===== config.mk =====
export PLATFORM = ihp-sg13g2
export DESIGN_NAME = pipe_stage_elastic
export DESIGN_NICKNAME = d
export VERILOG_FILES = /design/src/rtl/pipe_pkg.sv /design/src/rtl/pipe_slot.sv /design/src/rtl/pipe_stage_elastic.sv
export SDC_FILE = /design/constraint.sdc
export NUM_CORES = 1
export LEC_CHECK = 0
export BUFFER_PORTS_ARGS = -buffer_cell sg13g2_buf_2
export CAP_MARGIN = 25
export CELL_PAD_IN_SITES_DETAIL_PLACEMENT = 0
export CELL_PAD_IN_SITES_GLOBAL_PLACEMENT = 1
export CORE_MARGIN = 20
export CORE_UTILIZATION = 41
export DETAILED_ROUTE_END_ITERATION = 8
export PLACE_DENSITY_LB_ADDON = 0.1
export SYNTH_ARGS = -nofsm -noshare
export SYNTH_HDL_FRONTEND = slang
export SYNTH_SLANG_ARGS = --single-unit

===== constraint.sdc =====
create_clock -name clk -period 4.93 [get_ports clk]
set_input_delay 0.986 -clock clk [delete_from_list [all_inputs] [get_ports clk]]
set_output_delay 0.986 -clock clk [all_outputs]
set_load 0.02 [all_outputs]

===== src/rtl/pipe_pkg.sv =====
// Shared types and constants for the elastic pipeline register.
// The default payload layout is {pc, instr, meta}; a bubble is the canonical NOP with zero pc/meta.
package pipe_pkg;

    localparam int PC_W_DEF    = 32;
    localparam int INSTR_W_DEF = 32;
    localparam int META_W_DEF  = 8;

    localparam logic [31:0] NOP_INSTR = 32'h0000_0013;

    typedef struct packed {
        logic [PC_W_DEF-1:0]    pc;
        logic [INSTR_W_DEF-1:0] instr;
        logic [META_W_DEF-1:0]  meta;
    } pipe_payload_t;

    localparam pipe_payload_t PIPE_BUBBLE = '{pc: '0, instr: NOP_INSTR, meta: '0};

endpackage


===== src/rtl/pipe_slot.sv =====
// One valid+payload register. The payload register itself holds the bubble whenever the slot is empty,
// so the outputs come straight from flops.
module pipe_slot #(
    parameter int           W      = 72,
    parameter logic [W-1:0] BUBBLE = '0
) (
    input  logic         clk,
    input  logic         rst,
    input  logic         load,
    input  logic         unload,
    input  logic         clear,
    input  logic [W-1:0] d,
    output logic         valid,
    output logic [W-1:0] q
);

    always_ff @(posedge clk or posedge rst) begin
        if (rst) begin
            valid <= 1'b0;
            q     <= BUBBLE;
        end else if (clear) begin
            valid <= 1'b0;
            q     <= BUBBLE;
        end else if (load) begin
            valid <= 1'b1;
            q     <= d;
        end else if (unload) begin
            valid <= 1'b0;
            q     <= BUBBLE;
        end
    end

endmodule


===== src/rtl/pipe_stage_elastic.sv =====
// Elastic pipeline register carrying {pc, instr, meta} with valid/ready, flush and NOP bubbles.
// Define PIPE_SKID_EN for the 2-entry build (registered in_ready); otherwise 1 entry with comb in_ready.
module pipe_stage_elastic #(
    parameter int                 PC_W      = pipe_pkg::PC_W_DEF,
    parameter int                 INSTR_W   = pipe_pkg::INSTR_W_DEF,
    parameter int                 META_W    = pipe_pkg::META_W_DEF,
    parameter logic [INSTR_W-1:0] NOP_INSTR = INSTR_W'(pipe_pkg::NOP_INSTR)
) (
    input  logic               clk,
    input  logic               rst,
    input  logic               flush,
    input  logic               in_valid,
    output logic               in_ready,
    input  logic [PC_W-1:0]    in_pc,
    input  logic [INSTR_W-1:0] in_instr,
    input  logic [META_W-1:0]  in_meta,
    output logic               out_valid,
    input  logic               out_ready,
    output logic [PC_W-1:0]    out_pc,
    output logic [INSTR_W-1:0] out_instr,
    output logic [META_W-1:0]  out_meta,
    output logic [1:0]         occ
);

    localparam int           W      = PC_W + INSTR_W + META_W;
    localparam logic [W-1:0] BUBBLE = {{PC_W{1'b0}}, NOP_INSTR, {META_W{1'b0}}};

    logic [W-1:0] in_word;
    logic [W-1:0] main_d;
    logic [W-1:0] main_q;
    logic         main_valid;
    logic         main_load;
    logic         main_unload;
    logic         accept;
    logic         deliver;

    assign in_word   = {in_pc, in_instr, in_meta};
    assign accept    = in_valid && in_ready;
    assign deliver   = main_valid && out_ready;
    assign out_valid = main_valid;
    assign {out_pc, out_instr, out_meta} = main_q;

`ifdef PIPE_SKID_EN
    logic [W-1:0] skid_q;
    logic         skid_valid;
    logic         main_take;
    logic         skid_load;
    logic         skid_unload;

    // Ready depends only on the skid flop, so out_ready never reaches in_ready combinationally.
    assign in_ready    = !skid_valid;
    assign main_take   = !main_valid || deliver;
    assign main_load   = main_take && (skid_valid || accept);
    assign main_d      = skid_valid ? skid_q : in_word;
    assign main_unload = deliver;
    assign skid_load   = accept && main_valid && !deliver;
    assign skid_unload = skid_valid && deliver;
    assign occ         = {1'b0, main_valid} + {1'b0, skid_valid};

    pipe_slot #(.W(W), .BUBBLE(BUBBLE)) u_skid (
        .clk    (clk),
        .rst    (rst),
        .load   (skid_load),
        .unload (skid_unload),
        .clear  (flush),
        .d      (in_word),
        .valid  (skid_valid),
        .q      (skid_q)
    );
`else
    assign in_ready    = !main_valid || out_ready;
    assign main_load   = accept;
    assign main_d      = in_word;
    assign main_unload = deliver;
    assign occ         = {1'b0, main_valid};
`endif

    pipe_slot #(.W(W), .BUBBLE(BUBBLE)) u_main (
        .clk    (clk),
        .rst    (rst),
        .load   (main_load),
        .unload (main_unload),
        .clear  (flush),
        .d      (main_d),
        .valid  (main_valid),
        .q      (main_q)
    );

endmodule

===== ihp-sg13g2_excerpts/config.mk =====
# From ihp-sg13g2/config.mk (excerpt)
# The design's config.mk overrides what is set with ?=.
export DONT_USE_CELLS += \
sg13g2_lgcp_1 \
sg13g2_sighold \
sg13g2_slgcp_1 \
sg13g2_dfrbp_2
export IO_PLACER_V ?= Metal2
export IO_PLACER_H ?= Metal3
export CORE_MARGIN ?= 17.5
export PLACE_DENSITY ?= 0.65
export MIN_ROUTING_LAYER    ?= Metal2
export MAX_ROUTING_LAYER    ?= Metal5

===== ihp-sg13g2_excerpts/tech.lef =====
# From ihp-sg13g2/lef/sg13g2_tech.lef (excerpt)
LAYER Metal2
  TYPE ROUTING ;
  DIRECTION VERTICAL ;
  PITCH 0.48 ;
  WIDTH 0.20 ;
END Metal2
LAYER Metal3
  TYPE ROUTING ;
  DIRECTION HORIZONTAL ;
  PITCH 0.42 ;
  WIDTH 0.20 ;
END Metal3
LAYER Metal4
  TYPE ROUTING ;
  DIRECTION VERTICAL ;
  PITCH 0.48 ;
  WIDTH 0.20 ;
END Metal4
LAYER Metal5
  TYPE ROUTING ;
  DIRECTION HORIZONTAL ;
  PITCH 0.42 ;
  WIDTH 0.20 ;
END Metal5
# From ihp-sg13g2/lef/sg13g2_stdcell.lef (excerpt)
SITE CoreSite
  CLASS CORE ;
  SIZE 0.48 BY 3.78 ;
END CoreSite

===== ihp-sg13g2_excerpts/setRC.tcl =====
# From ihp-sg13g2/setRC.tcl (excerpt)
# Resistance in kohm and capacitance in pF, per um of wire. Final timing uses extracted values instead.
set_layer_rc -layer Metal2 -resistance 2.53519E-03 -capacitance 1.69121E-04
set_layer_rc -layer Metal3 -resistance 1.54329E-03 -capacitance 1.82832E-04
set_layer_rc -layer Metal4 -resistance 6.31424E-04 -capacitance 1.66454E-04
set_layer_rc -layer Metal5 -resistance 6.84051E-04 -capacitance 8.57431E-05
set_wire_rc -signal -resistance 2.07259E-03 -capacitance 1.73072E-04
set_wire_rc -clock -resistance 2.48603E-03 -capacitance 1.44812E-04

===== ihp-sg13g2_excerpts/cells.lib =====
/* Excerpt of the cell library that the flow read, with its values unchanged. It holds, for a
   selection of cell families, the type with the most total area after synthesis of the first run.
   It also covers part of the worst setup path after layout of the first run. Delay tables are given
   for some arcs of that path. Further tables are examples, with their first few index points only.
   Other cells, attributes and tables are omitted. */
/* ihp-sg13g2/lib/sg13g2_stdcell_typ_1p20V_25C.lib */
library (sg13g2_stdcell_typ_1p20V_25C) {
  delay_model : table_lookup;
  capacitive_load_unit (1,pf);
  leakage_power_unit : "1pW";
  time_unit : "1ns";
  voltage_unit : "1V";
  nom_temperature : 25;
  nom_voltage : 1.2;
  operating_conditions (sg13g2_stdcell_typ_1p20V_25C) {
    process : 1;
    temperature : 25;
    voltage : 1.2;
  }
  power_lut_template (POWER_7x7ds1) {
    variable_1 : input_transition_time;
    variable_2 : total_output_net_capacitance;
  }
  lu_table_template (TIMING_DELAY_7x7ds1) {
    variable_1 : input_net_transition;
    variable_2 : total_output_net_capacitance;
  }
  power_lut_template (passive_POWER_7x1ds1) {
    variable_1 : input_transition_time;
  }
  cell (sg13g2_a21oi_1) {
    area : 9.072;
    cell_leakage_power : 114.477;
    pin (Y) {
      direction : "output";
      function : "!((A1*A2)+B1)";
      internal_power () {
        related_pin : "B1";
        rise_power (POWER_7x7ds1) {
          index_1 ("0.0186, 0.0966");
          index_2 ("0.001, 0.0234");
          values ( \
            "0.00220478, 0.00264468", \
            "0.00214634, 0.00240001" \
          );
        }
      }
    }
    pin (A1) {
      direction : "input";
      capacitance : 0.00301392;
      rise_capacitance : 0.00298592;
      fall_capacitance : 0.00304192;
    }
    pin (A2) {
      direction : "input";
      capacitance : 0.00304949;
      rise_capacitance : 0.00309582;
      fall_capacitance : 0.00300316;
    }
    pin (B1) {
      direction : "input";
      capacitance : 0.00287829;
      rise_capacitance : 0.0029488;
      fall_capacitance : 0.00280779;
    }
  }
  cell (sg13g2_buf_2) {
    area : 9.072;
    pin (X) {
      direction : "output";
      function : "A";
      timing () {
        related_pin : "A";
        timing_sense : positive_unate;
        timing_type : combinational;
        cell_fall (TIMING_DELAY_7x7ds1) {
          index_1 ("0.0186, 0.0966, 0.174, 0.3294, 0.6408, 1.263, 2.5074");
          index_2 ("0.001, 0.0468, 0.078, 0.1296, 0.216, 0.36, 0.6");
          values ( \
            "0.0610477, 0.122568, 0.157706, 0.215185, 0.311077, 0.470558, 0.736255", \
            "0.0973287, 0.160149, 0.195372, 0.252816, 0.348678, 0.508213, 0.773823", \
            "0.121182, 0.185907, 0.221283, 0.278717, 0.374545, 0.533945, 0.799671", \
            "0.154834, 0.224317, 0.259635, 0.317004, 0.4127, 0.572011, 0.837483", \
            "0.200369, 0.278554, 0.314848, 0.371552, 0.466412, 0.625818, 0.890958", \
            "0.25536, 0.348347, 0.386094, 0.442896, 0.537948, 0.696205, 0.961124", \
            "0.323575, 0.436744, 0.478766, 0.539276, 0.635419, 0.794093, 1.05872" \
          );
        }
      }
    }
    pin (A) {
      direction : "input";
      capacitance : 0.00261926;
      rise_capacitance : 0.002663;
      fall_capacitance : 0.00257552;
    }
  }
  cell (sg13g2_dfrbpq_1) {
    area : 48.9888;
    cell_leakage_power : 510.516;
    pin (Q) {
      direction : "output";
      function : "IQ";
    }
    pin (CLK) {
      direction : "input";
      capacitance : 0.00276968;
      rise_capacitance : 0.00296935;
      fall_capacitance : 0.00253673;
      internal_power () {
        rise_power (passive_POWER_7x1ds1) {
          index_1 ("0.0186, 0.0966");
          values ( \
            "0.0110468, 0.0106605" \
          );
        }
      }
    }
    pin (D) {
      direction : "input";
      capacitance : 0.00141962;
      rise_capacitance : 0.00140953;
      fall_capacitance : 0.00142972;
    }
    pin (RESET_B) {
      direction : "input";
      capacitance : 0.00508666;
      rise_capacitance : 0.00509659;
      fall_capacitance : 0.00507838;
    }
    ff (IQ,IQN) {
      clear : "RESET_B'";
      clocked_on : "CLK";
      next_state : "D";
    }
  }
  cell (sg13g2_nand2b_1) {
    area : 9.072;
    cell_leakage_power : 128.618;
    pin (Y) {
      direction : "output";
      function : "!(!A_N*B)";
      timing () {
        related_pin : "A_N";
        timing_sense : positive_unate;
        timing_type : combinational;
        cell_fall (TIMING_DELAY_7x7ds1) {
          index_1 ("0.0186, 0.0966, 0.174, 0.3294, 0.6408, 1.263, 2.5074");
          index_2 ("0.001, 0.0234, 0.039, 0.0648, 0.108, 0.18, 0.3");
          values ( \
            "0.0626503, 0.158686, 0.222765, 0.32854, 0.505194, 0.799829, 1.29049", \
            "0.0948581, 0.191487, 0.25572, 0.361616, 0.538731, 0.83314, 1.32399", \
            "0.11484, 0.211766, 0.276001, 0.381948, 0.558875, 0.853438, 1.34449", \
            "0.142651, 0.240671, 0.305152, 0.411212, 0.588038, 0.882696, 1.37386", \
            "0.179495, 0.280579, 0.34457, 0.450354, 0.627321, 0.922105, 1.41301", \
            "0.224471, 0.333789, 0.397423, 0.502937, 0.67897, 0.973889, 1.46451", \
            "0.27708, 0.403655, 0.467955, 0.573956, 0.750569, 1.04411, 1.53455" \
          );
        }
      }
    }
    pin (A_N) {
      direction : "input";
      capacitance : 0.00224218;
      rise_capacitance : 0.0022721;
      fall_capacitance : 0.00221226;
    }
    pin (B) {
      direction : "input";
      capacitance : 0.00302537;
      rise_capacitance : 0.00314371;
      fall_capacitance : 0.00290704;
    }
  }
}

==> Cells and area after synthesis of the first run, for the excerpt's cell types <==
{ "synth_cell_usage": {"columns": ["cell", "count", "total_area_um2"], "rows": [
  ["dfrbpq_1", 73, 3576.2],
  ["a21oi_1", 73, 662.3],
  ["nand2b_1", 73, 662.3],
  ["buf_2", 6, 54.4],
  ["types not in the excerpt (8)", 107, 1017.9],
  ["total", 332, 5973.0]
]} }

==> Cell delays on the worst setup path of the routed design of the first run <==
Loads are pin plus wire capacitance. Wire resistance can move a delay away from a plain table lookup.
{ "layout_path_start": {"path_kind": "input-to-output", "port_arrival_ns": 0.9860} }
{ "layout_path_arcs": {"columns": ["cell", "pins", "edge_in_out", "input_wire_delay_ns", "input_transition_ns", "fanout", "output_load_pF", "cell_delay_ns", "t_out_ns"], "rows": [
  ["buf_2", "A->X", "fall->fall", 0.0000, 0.0001, 2, 0.0077, 0.0614, 1.0474],
  ["nand2b_1", "A_N->Y", "fall->fall", 0.0001, 0.0242, 8, 0.0292, 0.1846, 1.2321],
  ["buf_2", "A->X", "fall->fall", 0.0001, 0.1765, 1, 0.0233, 0.1530, 1.3852]
]} }
{ "layout_path_end": {"t_arrival_ns": 1.3856, "t_required_ns": 3.9440, "setup_slack_ns": 2.5584} }

==> impl_metrics.ini, run 1 <==
[cts]
cts_resized = 0
htreeDepth = 4
clk_latency_ns = 0.33
path_clk_slew_ns = 0.03
clock-sinks = 73
clock_path_buffers = 2
cts_tree = built
postCtsSetupRepairBufs = 0
cts-root-buf = buf_4
holdBufCountCts = 0
cts_made_buffers = 17

[worst_setup_path]
crit_path_start_kind = input pin
cpLargestDelayFamily = buffers and inverters
critPathBufInv = 2
r2r.worst_path.cells = 7
cp-end-kind = output port
critical_path_class = input pin to output port
cp_max_fo = 8
critical-path-max-stage-delay_ns = 0.18
critical_path.cell_chain = buf_2 > nand2b_1 > buf_2
worstPathRequired_ns = 3.94
ff2ff_setup_slack_ns = 3.59
r2r_end = u_main.q[14]
cp_common_cell = buf_2
cp_data_arrival_time_ns = 1.39
reg2reg_from = u_main.valid
critPathSlowestCell = nand2b_1

[global_route]
grt_overflow = 0
grt_pass1_wl_um = 22400
grt_pass1_vias = 3287
track_usage_pct = 7.71
grt_max_degree = 17
antenna_found_initial = 0

[layout]
seqCellArea_um2 = 3580
layout-drive-gt1-share_pct = 31.9
multi_input_area_um2 = 2010
n_fill_cell = 837
antenna_cells = 0
nets = 599
syn_to_final_growth_pct = 30.7
finish.utilization_pct = 55.3

[synthesis]
syn-instance-count = 332
ys_types = 12
yosysSeqAreaShare_pct = 59.9
synth.avg_cell_area_um2 = 18.0
syn-num-nets = 409
syn_area_um2 = 5970
ys_ff_latch = 73
ys.warnings.count = 1

[die]
n_tap_cell = 0
die_x_um = 161
die-area_um2 = 25800
core-area_um2 = 14100
rows = 31
ios = 153
start_util_pct = 42.3
die_h_um = 161

[routing]
top_layer = Metal4
metal2Wirelength_um = 7680
wirelength_um = 14500
post_drt_wl_per_cell_um = 27.6
drt_iter0_markers = 113
wl_metal4_um = 40
drt-pass1-iter-count = 4
vias_per_cell = 5.52
via_count = 2910
route.detailed.drc = 0
ant_nets = 0
dr_wl_metal3_um = 6810

[timing]
slew_headroom_pct = 90.4
hold_viol = 0
setup_viol = 0
grt_setup_unrepaired = no
max_freq_mhz = 422
tns_ns = 0
drv_fanout = 1
min_period_ns = 2.37
min_period_over_period_pct = 48.1
tightest_slew_ns = 0.241
skew_ns = 0.00483
maxSlewViolCount = 0

[outcome]
violations = fanout limit
status = finished with violations

[power_and_ir_drop]
ir_worst_vdd_mv = 3.06
leakagePower_nw = 431
p_per_area_nw_per_um2 = 179

[run]
cap_violations = 0

[place]
dpl.hpwl_um = 11700
routabilityCongestion = 0.565
port_buffers = 151

[worst_hold_path]
min_to = u_main.q[44]
hold_start = u_main.q[44]
holdPathStages = 2
hold_path.class = flip-flop to flip-flop
==> how the worst max path moves through the flow <==
stage                   start          end  slack [ns]  cells past startpoint
global placement    out_ready     in_ready        2.59                      3
CTS                 out_ready     in_ready        2.56                      3
finish              out_ready     in_ready        2.56                      3
detailed placement  out_ready     in_ready        2.55                      3
floorplan                 rst  u_main.q[0]        2.47                      1
global route        out_ready     in_ready        2.51                      3
==> sequential cells by signal, summed over array words and instances, names as in the netlist <==
| name | flops |
|---|---|
| u_main.q | 72 |
| u_main.valid | 1 |
==> cells by family (layout without fill, tap and decap cells) <==
kind of cell / after synthesis / after routing / synth area share, %
buf+inv: 39 / 234 / 6.41
compound gates: 73 / 73 / 11.1
flops: 73 / 73 / 59.9
other cells: 1 / 1 / 0.122
simple gates: 145 / 145 / 22.2
mux: 1 / 1 / 0.304
==> metrics by stage <==
step	setup slack [ns]	power (mW)	cell area (um2)	std cells	hold WS, ns
6_report	2.56	1.40	7810	527	0.297
5_1_grt	2.51	1.45	7810	527	0.317
4_1_cts	2.56	1.41	7810	527	0.300
3_5_place_dp	2.55	1.00	7380	503	0.291
3_3_place_gp	2.59	1.00	7380	503	0.287
2_1_floorplan	2.47	0.942	5970	332	0.278
==> worst min-delay path: cells and delay by family (launching register included) <==
family | cells | cell delay [ns]
AO/OA/AOI/OAI | 1 | 0.05
AND/OR/NAND/NOR | 1 | 0.04
flip-flops | 1 | 0.18
==> report_power, final <==
| part | internal (mW) | switching [mW] |
|---|---|---|
| combinational | 0.0660 | 0.0767 |
| clock | 0.248 | 0.160 |
| sequential | 0.839 | 0.0109 |
| total | 1.15 | 0.247 |
==> layout make-up <==
class / count / share of cell area, %
multi-input combinational: 219 / 25.7
clock buffer: 17 / 5.02
clock inverter: 7 / 0.488
inverter: 5 / 0.349
tie: 1 / 0.0929
sequential: 73 / 45.8
timing repair buffer: 205 / 22.6
==> metal layers <==
layer / GRT usage (%) / vias to the layer above
Metal5: 0 / -
Metal4: 0 / 0
Metal3: 12.8 / 12
Metal2: 18.8 / 1329
Metal1: - / 1569
==> cell usage in the layout, fill, tap and decap left out <==
cell type,instances
nand2b_1,73
buf_8,16
buf_2,151
buf_4,1
buf_1,54
tielo,1
dfrbpq_1,73
inv_1,12
a21oi_1,73
nand3b_1,3
nand3_1,69
mux2_1,1
==> cell usage after synthesis <==
cell,instances,area (um2)
buf_2,6,54.4
tielo,1,7.26
nand3_1,69,626
mux2_1,1,18.1
buf_1,17,123
buf_4,9,131
buf_8,2,47.2
nand2b_1,73,662
a21oi_1,73,662
inv_1,5,27.2
dfrbpq_1,73,3580
nand3b_1,3,38.1
Note: power is estimated with default switching activity, not from simulation.
==> inputs of run 2 (changes only) <==
Settings changed: ABC_AREA set to 1, CORE_UTILIZATION 41 to 39.
Clock period 4.93 ns to 2.4 ns, I/O delays scaled along.
==> impl_metrics.ini, run 2 <==
[worst_setup_path]
critPathBufInv = 2
critical-path-max-stage-delay_ns = 0.22
worstPathRequired_ns = 1.92
critPathSlowestCell = dfrbpq_1
r2r.worst_path.cells = 7
r2r_end = u_main.q[1]
cpLargestDelayFamily = buffers and inverters
cp_common_cell = buf_2
cp-end-kind = output port
critical_path_class = flip-flop to output port
reg2reg_from = u_main.valid
crit_path_start_kind = flip-flop
ff2ff_setup_slack_ns = 1.18
critical_path.cell_chain = nand2b_1 > buf_2 > buf_2
cp_data_arrival_time_ns = 1.00
cp_max_fo = 7

[routing]
route.detailed.drc = 0
dr_wl_metal3_um = 7080
top_layer = Metal4
via_count = 3044
drt_iter0_markers = 120
ant_nets = 0
wirelength_um = 15700
wl_metal4_um = 68
post_drt_wl_per_cell_um = 28.7
metal2Wirelength_um = 8570
drt-pass1-iter-count = 4
vias_per_cell = 5.55

[power_and_ir_drop]
ir_worst_vdd_mv = 3.54
leakagePower_nw = 538
power.internal_mw = 2.36
p_comb_share_pct = 9.9
p_per_area_nw_per_um2 = 361
power_frac_seq_pct = 61.1
netSwitchingFraction_pct = 18.1
power.switching_mw = 0.522
p_clk_share_pct = 29.1

[die]
rows = 33
core-area_um2 = 16000
die_h_um = 169
n_tap_cell = 0
die_x_um = 169
ios = 153
die-area_um2 = 28500
start_util_pct = 40.4

[synthesis]
synthTopCellsByCount = nand2_1, dfrbpq_1, nand4_1
syn-instance-count = 343
synth_most_common_cell = nand2_1
ys_types = 14
synth_top_cell_by_area = dfrbpq_1
syn-num-nets = 420
syn_area_um2 = 6460
synth_ff_type = dfrbpq_1
synth_area_leaders = dfrbpq_1, nand4_1, buf_8
ys_ff_latch = 73
yosysTopAreaCellShare_pct = 55.4
ys.warnings.count = 1
yosysSeqAreaShare_pct = 55.4
synth.avg_cell_area_um2 = 18.8

[timing]
min_period_ns = 1.48
tns_ns = 0
skew_ns = 0.00469
min_period_over_period_pct = 61.9
slew_headroom_pct = 90.8
maxSlewViolCount = 0
hold_viol = 0
drv_fanout = 1
grt_setup_unrepaired = no
tightest_slew_ns = 0.230
setup_viol = 0
max_freq_mhz = 674

[worst_hold_path]
hold_path.class = input pin to flip-flop
holdPathStages = 2
min_to = u_main.valid
hold_start = flush

[place]
dpl.hpwl_um = 12700
port_buffers = 151
routabilityCongestion = 0.555

[cts]
clk_latency_ns = 0.33
path_clk_slew_ns = 0.03
postCtsSetupRepairBufs = 0
cts_resized = 0
clock-sinks = 73
holdBufCountCts = 0
cts-root-buf = buf_4
cts_made_buffers = 17
htreeDepth = 4
clock_path_buffers = 2
cts_tree = built

[layout]
layout-drive-gt1-share_pct = 32.1
nets = 620
most-common-layout-cells = buf_2, nand2_1, dfrbpq_1
regMostFlops = u_main.q
syn_to_final_growth_pct = 23.3
reg_top3 = u_main.q: 72 flops, u_main.valid: 1 flops
final_common_cell = buf_2
n_fill_cell = 978
finish.utilization_pct = 49.8
largest_reg_flops = 72
antenna_cells = 0

[global_route]
grt_pass1_vias = 3393
grt_overflow = 0
grt_max_degree = 17
track_usage_pct = 7.55
grt_pass1_wl_um = 23600
antenna_found_initial = 0

[outcome]
status = finished with violations
violations = fanout limit

[run]
cap_violations = 0
[run 2: cells by family (layout without fill, tap and decap cells)]
logic type / Yosys count / in the layout / synth area share, %
flip-flops: 73 / 73 / 55.4
AO/OA/AOI/OAI: 1 / 1 / 0.140
AND/OR/NAND/NOR: 220 / 220 / 31.0
other: 1 / 1 / 0.112
buffers and inverters: 48 / 253 / 13.3
[run 2: through the flow]
| stage | hold slack [ns] | total power, mW | std cells | cell area, um2 | setup WS (ns) |
|---|---|---|---|---|---|
| 2_1_floorplan | 0.275 | 1.96 | 343 | 6460 | 0.441 |
| 3_3_place_gp | 0.287 | 2.06 | 524 | 7530 | 0.880 |
| 3_5_place_dp | 0.291 | 2.06 | 524 | 7530 | 0.869 |
| 4_1_cts | 0.282 | 2.90 | 548 | 7960 | 0.887 |
| 5_1_grt | 0.276 | 2.99 | 548 | 7960 | 0.806 |
| 6_report | 0.290 | 2.88 | 548 | 7960 | 0.915 |
[run 2: how the worst max path moves through the flow]
| stage | start | endpoint | depth (start not counted) |
|---|---|---|---|
| floorplan | rst | u_main.q[0] | 1 |
| global placement | flush | u_main.q[69] | 7 |
| detailed placement | in_valid | u_main.q[68] | 8 |
| CTS | u_main.valid | in_ready | 3 |
| global route | u_main.valid | in_ready | 3 |
| finish | u_main.valid | in_ready | 3 |
[run 2: worst reg2reg max path: stages, from the launching register on]
cell	delay, ns
dfrbpq_1	0.22
inv_1	0.05
nand2_1	0.13
buf_1	0.17
buf_1	0.17
buf_1	0.19
nand4_1	0.13
nand2_1	0.06
[run 2: power groups by stage]
stage	clock (mW)	combinational, mW	sequential (mW)
floorplan	0	0.151	1.81
global placement	0	0.288	1.77
detailed placement	0	0.290	1.77
CTS	0.851	0.291	1.76
global route	0.909	0.314	1.76
finish	0.836	0.285	1.76
[run 2: final cells by class]
cell class | instances | area (um2) | area share (%)
repair buffers | 222 | 1890 | 23.8
clock buffers | 17 | 392 | 4.92
flip-flops and latches | 73 | 3580 | 44.9
tie cells | 1 | 7.26 | 0.0911
clock inverters | 7 | 38.1 | 0.478
inverters | 7 | 41.7 | 0.524
multi-input cells | 221 | 2010 | 25.3
[run 2: per-layer routing]
layer / vias up / GRT usage [%]
Metal5: - / 0
Metal4: 0 / 0.0803
Metal3: 13 / 12.0
Metal2: 1343 / 19.0
Metal1: 1688 / -
==> inputs of run 3 (changes only) <==
Clock period 2.4 ns to 1.4 ns, I/O delays scaled along.
==> impl_metrics.ini, run 3 (synthesis results as in run 2) <==
[die]
rows = 33
die-area_um2 = 28500
die_x_um = 169
die_h_um = 169
n_tap_cell = 0
start_util_pct = 40.4
core-area_um2 = 16000
ios = 153

[routing]
route.detailed.drc = 0
metal2Wirelength_um = 8630
vias_per_cell = 5.69
drt-pass1-iter-count = 4
drt_iter0_markers = 137
post_drt_wl_per_cell_um = 28.3
via_count = 3191
dr_wl_metal3_um = 7040
ant_nets = 0
wirelength_um = 15900
wl_metal4_um = 187
top_layer = Metal4

[cts]
clock-sinks = 73
cts_tree = built
path_clk_slew_ns = 0.03
postCtsSetupRepairBufs = 0
cts-root-buf = buf_4
clk_latency_ns = 0.33
cts_made_buffers = 17
cts_resized = 0
clock_path_buffers = 2
htreeDepth = 4
holdBufCountCts = 0

[layout]
largest_reg_flops = 72
antenna_cells = 0
n_fill_cell = 964
regMostFlops = u_main.q
nets = 633
syn_to_final_growth_pct = 26.2
final_common_cell = buf_2
reg_top3 = u_main.q: 72 flops, u_main.valid: 1 flops
finish.utilization_pct = 51.0
seqCellArea_um2 = 3580
most-common-layout-cells = buf_2, nand2_1, dfrbpq_1
multi_input_area_um2 = 2010
layout-drive-gt1-share_pct = 34.2

[global_route]
grt_pass1_vias = 3466
antenna_found_initial = 0
grt_pass1_wl_um = 24200
grt_overflow = 0
track_usage_pct = 7.64
grt_max_degree = 17

[run]
cap_violations = 0

[worst_setup_path]
reg2reg_from = u_main.valid
cp_max_fo = 8
cp-end-kind = output port
crit_path_start_kind = flip-flop
critical_path_class = flip-flop to output port
cp-startpoint = u_main.valid
worstPathRequired_ns = 1.12
cp_data_arrival_time_ns = 0.86

[timing]
tns_ns = 0
max_freq_mhz = 877
min_period_over_period_pct = 81.4
slew_headroom_pct = 90.7
skew_ns = 0.00253
min_period_ns = 1.14
drv_fanout = 1
setup_viol = 0
grt_setup_unrepaired = no
hold_viol = 0
maxSlewViolCount = 0
tightest_slew_ns = 0.233

[power_and_ir_drop]
power_frac_seq_pct = 60.8
ir_worst_vdd_mv = 9.08
leakagePower_nw = 531
p_per_area_nw_per_um2 = 609
power.switching_mw = 0.902
p_comb_share_pct = 10.3
netSwitchingFraction_pct = 18.2
p_clk_share_pct = 29.0
power.internal_mw = 4.06

[outcome]
status = finished with violations
violations = fanout limit

[worst_hold_path]
hold_path.class = input pin to flip-flop
hold_start = flush

[place]
port_buffers = 151
routabilityCongestion = 0.543
dpl.hpwl_um = 12800
[run 3: layout make-up]
class | instances | area share (%)
clock buffer | 17 | 4.81
clock inverter | 7 | 0.468
inverter | 7 | 0.534
multi-input combinational | 221 | 24.7
sequential | 73 | 43.9
tie | 1 | 0.0891
timing repair buffer | 235 | 25.5
[run 3: worst paths after layout]
check,end,slack (ns),cells after the start
hold / removal,u_main.valid,0.09,2
min in group asynchronous,u_main.q[60],0.22,2
max in group asynchronous,u_main.q[8],0.81,4
hold reg to reg,u_main.q[47],0.30,2
setup / recovery,in_ready,0.26,3
setup reg to reg,u_main.q[71],0.36,6
[run 3: power by group through the flow]
| stage | registers [mW] | clock network, mW | logic (mW) |
|---|---|---|---|
| floorplan | 3.10 | 0 | 0.258 |
| global placement | 3.04 | 0 | 0.513 |
| detailed placement | 3.04 | 0 | 0.517 |
| CTS | 3.02 | 1.47 | 0.518 |
| global route | 3.02 | 1.56 | 0.561 |
| finish | 3.01 | 1.44 | 0.510 |
[run 3: critical path, cell delays in order, from the launching register on]
cell	delay [ns]
dfrbpq_1	0.23
nand2b_1	0.09
buf_4	0.11
buf_2	0.10
[run 3: metrics by stage]
step / power (mW) / instances / hold slack [ns] / area (um2) / worst slack (ns)
finish: 4.96 / 561 / 0.0880 / 8150 / 0.260
global placement: 3.55 / 537 / 0.286 / 7720 / 0.286
detailed placement: 3.56 / 537 / 0.289 / 7720 / 0.273
global route: 5.14 / 561 / 0.0565 / 8150 / 0.199
CTS: 5.00 / 561 / 0.0724 / 8150 / 0.239
floorplan: 3.36 / 343 / 0.275 / 6460 / 0.278
[run 3: metal layers]
layer,GRT usage [%],vias to the layer above
Metal5,0,-
Metal1,-,1717
Metal3,11.9,47
Metal4,0,0
Metal2,19.6,1427
